<file path="src/rtl/gshare_pred.sv">
// gshare_pred: global-history branch direction predictor.
// A table of saturating counters is indexed by PC XOR a speculative global
// history register. Lookups are issued at fetch and produce a registered
// prediction one cycle later; training and history repair arrive from
// execute. Two saturating 32-bit counters track resolved branches and
// mispredicts.
module gshare_pred #(
    parameter int PC_W   = 32,
    parameter int IDX_W  = 8,
    parameter int CNT_W  = 2,
    parameter int HIST_W = 8
) (
    input  logic              clk,
    input  logic              rstn,
    // lookup request from fetch
    input  logic              pred_valid,
    input  logic [PC_W-1:0]   pred_pc,
    // registered prediction
    output logic              pred_out_valid,
    output logic              pred_taken,
    output logic [IDX_W-1:0]  pred_idx,
    output logic [HIST_W-1:0] pred_hist,
    // resolution from execute
    input  logic              upd_valid,
    input  logic              upd_taken,
    input  logic [IDX_W-1:0]  upd_idx,
    input  logic [HIST_W-1:0] upd_hist,
    input  logic              upd_mispred,
    // performance counters
    output logic [31:0]       stat_branches,
    output logic [31:0]       stat_mispreds
);

    localparam int DEPTH = 2 ** IDX_W;

    // Counters start weakly not-taken: MSB clear, all lower bits set.
    localparam logic [CNT_W-1:0] CNT_INIT = CNT_W'((1 << (CNT_W - 1)) - 1);
    localparam logic [CNT_W-1:0] CNT_MAX  = {CNT_W{1'b1}};
    localparam logic [CNT_W-1:0] CNT_MIN  = '0;
    localparam logic [31:0]      STAT_MAX = 32'hFFFF_FFFF;

    // ------------------------------------------------------------------
    // Helper functions
    // ------------------------------------------------------------------

    // Move a direction counter one step toward the resolved outcome,
    // clamping at both ends so it can never wrap.
    function automatic logic [CNT_W-1:0] cnt_train(
        input logic [CNT_W-1:0] cnt,
        input logic             taken
    );
        logic [CNT_W-1:0] res;
        res = cnt;
        if (taken) begin
            if (cnt != CNT_MAX) res = cnt + CNT_W'(1);
        end else begin
            if (cnt != CNT_MIN) res = cnt - CNT_W'(1);
        end
        return res;
    endfunction

    // Shift a new outcome into the LSB of a history value, dropping the MSB.
    // Written via a widened temporary so HIST_W=1 needs no special case.
    function automatic logic [HIST_W-1:0] hist_shift(
        input logic [HIST_W-1:0] hist,
        input logic              dir
    );
        logic [HIST_W:0] ext;
        ext = {hist, dir};
        return ext[HIST_W-1:0];
    endfunction

    // Increment a 32-bit statistic, sticking at all-ones.
    function automatic logic [31:0] stat_inc(input logic [31:0] val);
        logic [31:0] res;
        res = val;
        if (val != STAT_MAX) res = val + 32'd1;
        return res;
    endfunction

    // ------------------------------------------------------------------
    // State
    // ------------------------------------------------------------------
    logic [CNT_W-1:0]  tbl_q [DEPTH];
    logic [HIST_W-1:0] ghr_q;
    logic [HIST_W-1:0] ghr_d;

    logic              out_vld_q;
    logic              out_taken_q;
    logic [IDX_W-1:0]  out_idx_q;
    logic [HIST_W-1:0] out_hist_q;
    logic              out_vld_d;
    logic              out_taken_d;
    logic [IDX_W-1:0]  out_idx_d;
    logic [HIST_W-1:0] out_hist_d;

    logic [31:0]       branches_q;
    logic [31:0]       mispreds_q;
    logic [31:0]       branches_d;
    logic [31:0]       mispreds_d;

    logic [CNT_W-1:0]  wr_cnt_d;

    // ------------------------------------------------------------------
    // Lookup path (combinational, reads the table before this edge's write)
    // ------------------------------------------------------------------
    logic [IDX_W-1:0]  lk_idx;
    logic [CNT_W-1:0]  lk_cnt;
    logic              lk_taken;
    logic              repair;

    // Word-aligned PC bits hashed with the LSB-aligned history.
    assign lk_idx   = pred_pc[IDX_W+1:2] ^ IDX_W'(ghr_q);
    assign lk_cnt   = tbl_q[lk_idx];
    assign lk_taken = lk_cnt[CNT_W-1];

    // A mispredict repair only counts when the resolution itself is valid.
    assign repair   = upd_valid && upd_mispred;

    // PC bits outside the index field, and the history MSB that is shifted
    // out on repair, have no effect on the predictor.
    logic unused_bits;
    assign unused_bits = ^{pred_pc[1:0], pred_pc[PC_W-1:IDX_W+2], upd_hist[HIST_W-1]};

    // ------------------------------------------------------------------
    // Next-state logic
    // ------------------------------------------------------------------

    // Prediction outputs: capture on a lookup, otherwise hold with valid low.
    always_comb begin
        out_vld_d   = 1'b0;
        out_taken_d = out_taken_q;
        out_idx_d   = out_idx_q;
        out_hist_d  = out_hist_q;
        if (pred_valid) begin
            out_vld_d   = 1'b1;
            out_taken_d = lk_taken;
            out_idx_d   = lk_idx;
            out_hist_d  = ghr_q;
        end
    end

    // History: a repair from execute overrides the speculative lookup shift.
    always_comb begin
        ghr_d = ghr_q;
        if (repair) begin
            ghr_d = hist_shift(upd_hist, upd_taken);
        end else if (pred_valid) begin
            ghr_d = hist_shift(ghr_q, lk_taken);
        end
    end

    // Training value for the resolved entry and the statistics counters.
    always_comb begin
        wr_cnt_d   = cnt_train(tbl_q[upd_idx], upd_taken);
        branches_d = branches_q;
        mispreds_d = mispreds_q;
        if (upd_valid) begin
            branches_d = stat_inc(branches_q);
            if (upd_mispred) begin
                mispreds_d = stat_inc(mispreds_q);
            end
        end
    end

    // ------------------------------------------------------------------
    // Registers
    // ------------------------------------------------------------------

    // Counter table: cleared to weakly not-taken, written on each resolution.
    always_ff @(posedge clk or negedge rstn) begin
        if (!rstn) begin
            for (int i = 0; i < DEPTH; i++) begin
                tbl_q[i] <= CNT_INIT;
            end
        end else if (upd_valid) begin
            tbl_q[upd_idx] <= wr_cnt_d;
        end
    end

    // Speculative global history register.
    always_ff @(posedge clk or negedge rstn) begin
        if (!rstn) begin
            ghr_q <= '0;
        end else begin
            ghr_q <= ghr_d;
        end
    end

    // Registered prediction presented to fetch one cycle after the request.
    always_ff @(posedge clk or negedge rstn) begin
        if (!rstn) begin
            out_vld_q   <= 1'b0;
            out_taken_q <= 1'b0;
            out_idx_q   <= '0;
            out_hist_q  <= '0;
        end else begin
            out_vld_q   <= out_vld_d;
            out_taken_q <= out_taken_d;
            out_idx_q   <= out_idx_d;
            out_hist_q  <= out_hist_d;
        end
    end

    // Performance counters, updated on the same edge as the training write.
    always_ff @(posedge clk or negedge rstn) begin
        if (!rstn) begin
            branches_q <= '0;
            mispreds_q <= '0;
        end else begin
            branches_q <= branches_d;
            mispreds_q <= mispreds_d;
        end
    end

    // ------------------------------------------------------------------
    // Outputs
    // ------------------------------------------------------------------
    assign pred_out_valid = out_vld_q;
    assign pred_taken     = out_taken_q;
    assign pred_idx       = out_idx_q;
    assign pred_hist      = out_hist_q;
    assign stat_branches  = branches_q;
    assign stat_mispreds  = mispreds_q;

endmodule

</file>
<file path="config.mk">
export PLATFORM = ihp-sg13g2
export DESIGN_NAME = gshare_pred
export DESIGN_NICKNAME = d
export VERILOG_FILES = /design/src/rtl/gshare_pred.sv
export SDC_FILE = /design/constraint.sdc
export NUM_CORES = 2
export LEC_CHECK = 0
export ABC_AREA = 1
export BUFFER_PORTS_ARGS = -buffer_cell sg13g2_buf_2
export CAP_MARGIN = 20
export CELL_PAD_IN_SITES_DETAIL_PLACEMENT = 1
export CELL_PAD_IN_SITES_GLOBAL_PLACEMENT = 1
export CORE_ASPECT_RATIO = 0.7
export CORE_MARGIN = 22
export CORE_UTILIZATION = 41
export CTS_BUF_LIST = sg13g2_buf_4 sg13g2_buf_8
export CTS_CLUSTER_DIAMETER = 30
export DETAILED_ROUTE_END_ITERATION = 10
export GPL_TIMING_DRIVEN = 0
export PLACE_DENSITY = 0.77
export SLEW_MARGIN = 20
export SYNTH_ARGS = -nofsm -noshare
export SYNTH_HDL_FRONTEND = slang
export SYNTH_SLANG_ARGS = --single-unit
</file>
<file path="constraint.sdc">
create_clock -name clk -period 3.8 [get_ports clk]
set_input_delay 0.76 -clock clk [delete_from_list [all_inputs] [get_ports clk]]
set_output_delay 0.76 -clock clk [all_outputs]
set_load 0.02 [all_outputs]
</file>
# --- After elaboration in Yosys (flattened, before gate mapping) ---
# Cells that the tools add are included.
classes:
  bitwise: 3
  addsub: 4
  reduce_logical: 6
  n_lt_le_gt_ge: 3
  n_eq_ne: 3
  muxes: 15
op_table:
  columns: ["op", "n"]
  rows:
  - ["bitwise mux 512 bit", 1]
  - ["adder 32 x 1 -> 32 bit, second input constant", 2]
  - ["!= test 32 bit, second input constant", 2]
  - ["binary-select mux 2 bit (select 8 bit)", 2]
  - ["greater-or-equal comparator 9 bit, second input constant", 2]
  - ["NOT 8 -> 9 bit", 2]
  - ["demux 2 bit (select 8 bit)", 1]
  - ["two-way mux 2 bit", 8]
  - ["two-way mux 8 bit", 2]
  - ["less-than comparator 9 x 1 -> 1 bit, second input constant", 1]
  - ["XOR 8 bit", 1]
  - ["nonzero test 2 bit", 2]
  - ["AND reduction 3 bit", 1]
  - ["adder 2 x 1 -> 2 bit, second input constant", 1]
  - ["logical AND 1 bit", 2]
  - ["!= test 2 bit, second input constant", 1]
  - ["AND reduction 2 bit", 1]
  - ["subtractor 2 x 1 -> 2 bit, second input constant", 1]
  - ["two-way mux 1 bit", 1]
totals:
  out_inout_bits: 82
  ff_bits: 602
  input_bits: 54
  elab_cells: 297

# --- Logic depth before layout (Yosys ltp) ---
depth:
  word_depth: 8
  mapped_depth: 23
  ltp_nobuf: 18

# --- Worst setup path before layout ---
# Ideal clock, no wire load.
synth_path:
  kind: "input to register"
  start: "in upd_idx[0]"
  end: "reg tbl_q[112] (netlist name)"
  path_buffers: 7
  arrival_time_ps: 2667
  setup_time_ps: 130
  setup_slack_ps: 1003
  path_stages: 18
  t_required_ps: 3670
  path_cell_list: "buf_1 -> nand2_1 -> inv_1 -> buf_1 -> buf_1 -> buf_1 -> a22oi_1 -> a21oi_1 -> or4_1 -> a221oi_1 -> nand4_1 -> or2_1 -> nand2_1 -> nand2_1 -> buf_2 -> buf_1 -> buf_1 -> o21ai_1"
synth_between:
  elab_chain_len: 8
  elab_cells_between_ends: 17
  classes_between: "2 x add/sub; 2 x order compare; 1 x eq/ne; 9 x mux; 1 x bitwise; 2 x reduce/logical"
synth_rtl:
  columns: ["element", "line", "rtl"]
  rows:
  - ["from (decl)", "26", "input logic [IDX_W-1:0] upd_idx,"]
  - ["NOT 8 -> 9 bit (not written as such) (*)", "155, 177", null]
  - ["binary-select mux 2 bit (select 8 bit)", "155", "wr_cnt_d = cnt_train(tbl_q[upd_idx], upd_taken);"]
  - ["two-way mux 2 bit (not written as such) (2 in series)", "155", null]
  - ["subtractor 2 x 1 -> 2 bit, or another cell as far along", "57", "if (cnt != CNT_MIN) res = cnt - CNT_W'(1);"]
  - ["two-way mux 2 bit, on equally long branches", "57, 55", null]
  - ["two-way mux 2 bit", "54", "if (taken) begin"]
  - ["bitwise mux 512 bit (*)", "177", "tbl_q[upd_idx] <= wr_cnt_d;"]
  - ["to (signal, indexed assignment)", "177", null]
  - ["to (decl)", "84", "logic [CNT_W-1:0] tbl_q [DEPTH];"]
# Mark *: on every way between the ends. The rest lies on a longest branch, timed or not. The select of a mux whose other input is x is not followed.
# A chain may end at the register's enable or synchronous reset.

# --- Final worst setup path ---
layout_path:
  start: "in upd_idx[0]"
  end: "reg tbl_q[431] (netlist name)"
# Same word-level chain as after synthesis.

==> results.toml <==
[detailed_routing]
drt_first_pass_iters = 7
drcViolationCount = 0
ant_nets = 0
wirelength_um = 216300
wire_per_inst_um = 46.81
drt_iter0_drc = 2790
vias = 32780
viasPerCell = 7.094

[global_route]
overflow = 0
first_global_vias = 32680
metal3_usage_pct = 29.01
grt_pass1_wl_um = 295700
antenna_found_initial = 0
grt_use_total_pct = 15.69
gr-usage-metal4_pct = 1.489
busiest_layer = "Metal2"
gr-usage-metal2_pct = 29.48
grt_max_degree = 17

[critical_path]
path_max_fanout = 8
path_class = "input pin to flip-flop"
critPathLaunchType = "input pin"
required_ns = 4.10
arrival_ns = 4.18
worstSetupEndpointType = "flip-flop"

[power_and_ir_drop]
ir_worst_vdd_mv = 11.15
p_per_area_mw_per_mm2 = 278.2
p_leak_uw = 4.332

[placed_design]
hpwl_um = 167100
pre_cts_slack_ns = -1.185
port_buffers = 105
gp_congestion = 0.5912
post_dp_cell_area_mm2 = 0.06016

[sta]
finalCritPeriodShare_pct = 102.1
finalClockSkew_ns = 0.02059
maxSlewViolCount = 0
setup_viol = 107
worst_slack_ns = -0.08001
finalSetupTns_ns = -2.352
final_hold_viol_count = 0
max_freq_mhz = 257.7
slew_headroom_pct = 75.88
worst_slew_pin_slew_ns = 0.6047
post-route-min-period_ns = 3.880
drv_fanout = 1
worst_hold_slack_ns = 0.2850

[die]
nWellTaps = 0
ios = 136
core_area_mm2 = 0.1378
fp.dieH_um = 355.4
rows = 82
start_util_pct = 41.21
fp.dieW_um = 488.8
die-area_mm2 = 0.1737

[clocking]
htree_num_levels = 5
clock_path_buffers = 4
cts_buffers = 192
path_clk_slew_ns = 0.03
clock_latency_ns = 0.45
clockRootBuffer = "buf_8"
hold_buffers = 0
cts_tree = "built"
numClockSinks = 602

[cells_and_area]
multi_input_area_mm2 = 0.02277
postLayoutCellArea_mm2 = 0.06657
final_layout_size_suffix_gt1_share_pct = 11.45
syn2layout_area_growth_pct = 17.24
final_cell_mix = "nand2_1 (918), o21ai_1 (621), dfrbpq_1 (602)"
antennaDiodeCount = 0
finalNetCount = 4565
final_util_pct = 48.32
sequential_cell_area_mm2 = 0.02949
layout_commonest_cell = "nand2_1"
nFillCells = 9616

[synth]
netlist-cell-type-count = 33
syn_area_per_cell_um2 = 14.68
syn_area_mm2 = 0.05678
ys_seq_area_share_pct = 51.95
yosysWarnings = 1
syn_inst = 3868
ys_ff_latch = 602
syn_nets = 3922

[min_path]
hp-class = "flip-flop to flip-flop"

[run_status]
status = "finished with violations"
violations = "max-fanout violations, negative setup slack"

[job]
maxCapViolCount = 0
## cell families after synthesis
logic type | after synthesis | share of synthesized area [%]
simple gates | 1396 | 19.53
mux | 3 | 0.09588
xor+xnor | 42 | 1.074
flops | 602 | 51.95
compound gates | 1146 | 19.33
buf+inv | 679 | 8.019
## synth_stat cells, drive strengths merged
cell type | count | area, µm²
nand2 | 926 | 6750
a21o | 20 | 254.0
or2 | 1 | 9.072
nand4 | 15 | 163.3
mux2 | 3 | 54.43
xnor2 | 29 | 420.9
xor2 | 13 | 188.7
a21oi | 232 | 2105
inv | 387 | 2112
and3 | 1 | 12.70
nor3 | 26 | 286.7
nand3b | 4 | 50.80
o21ai | 621 | 5634
or3 | 10 | 127.0
a22oi | 268 | 2907
and2 | 1 | 9.072
nor2 | 85 | 616.9
buf | 292 | 2440
nor4 | 10 | 108.9
or4 | 14 | 203.2
nor2b | 17 | 157.9
nand2b | 103 | 934.4
a221oi | 5 | 72.58
nand3 | 183 | 1660
dfrbpq | 602 | 29490
## stage by stage
stage,power [µW],std cells
after floorplan,10300,3868
after global placement,11380,3973
after detailed placement,11440,4307
after CTS,18290,4615
after global routing,18840,4621
final,18520,4621
## path summary, 6_finish.rpt
| check | cells past startpoint | end | slack, ns | from |
|---|---|---|---|---|
| min | 2 | tbl_q[108] | 0.29 | tbl_q[108] |
| max reg2reg | 18 | pred_taken | 0.24 | ghr_q[1] |
| max | 15 | tbl_q[431] | -0.08 | upd_idx[0] |
| min in group asynchronous | 3 | stat_branches[3] | 0.91 | rstn |
| min reg2reg | 2 | tbl_q[108] | 0.29 | tbl_q[108] |
| max in group asynchronous | 7 | tbl_q[366] | 1.55 | rstn |
## state kept, by name, summed over array words and instances, names as in the netlist
| register | flops |
|---|---|
| pred_hist | 8 |
| stat_mispreds | 32 |
| tbl_q | 512 |
| pred_taken | 1 |
| pred_idx | 8 |
| ghr_q | 8 |
| pred_out_valid | 1 |
| stat_branches | 32 |
## final cells by class
class | instances | area share (%)
flip-flops and latches | 602 | 44.30
multi-input cells | 2587 | 34.20
clock buffers | 231 | 8.185
repair buffers | 449 | 5.577
plain buffers | 292 | 3.770
inverters | 387 | 3.175
clock inverters | 73 | 0.7877
## power by group
group          internal [µW]  switching [µW]
combinational            623            1690
sequential              9050             182
clock                   4550            2420
## routing by layer
metal	wire length (µm)	share of wire [%]
Metal4	15180	7.0
Metal5	12070	5.6
Metal2	82750	38
Metal3	106300	49
## timing repair
action	4_1_cts	5_1_grt
cloned	0	0
gates resized for setup	86	41
setup endpoints to repair	515	407
pin swaps	4	6
setup buffers	4	6
## critical path, cell delays in order
cell     delay, ns
buf_1         0.08
nor2_1        0.16
buf_1         0.16
buf_2         0.21
buf_1         0.19
buf_1         0.30
buf_1         0.21
buf_2         0.28
inv_1         0.14
nor2_1        0.08
buf_1         0.32
buf_1         0.35
buf_1         0.47
nand2_1       0.29
o21ai_1       0.16
Note: power is estimated with default switching activity, not from simulation.
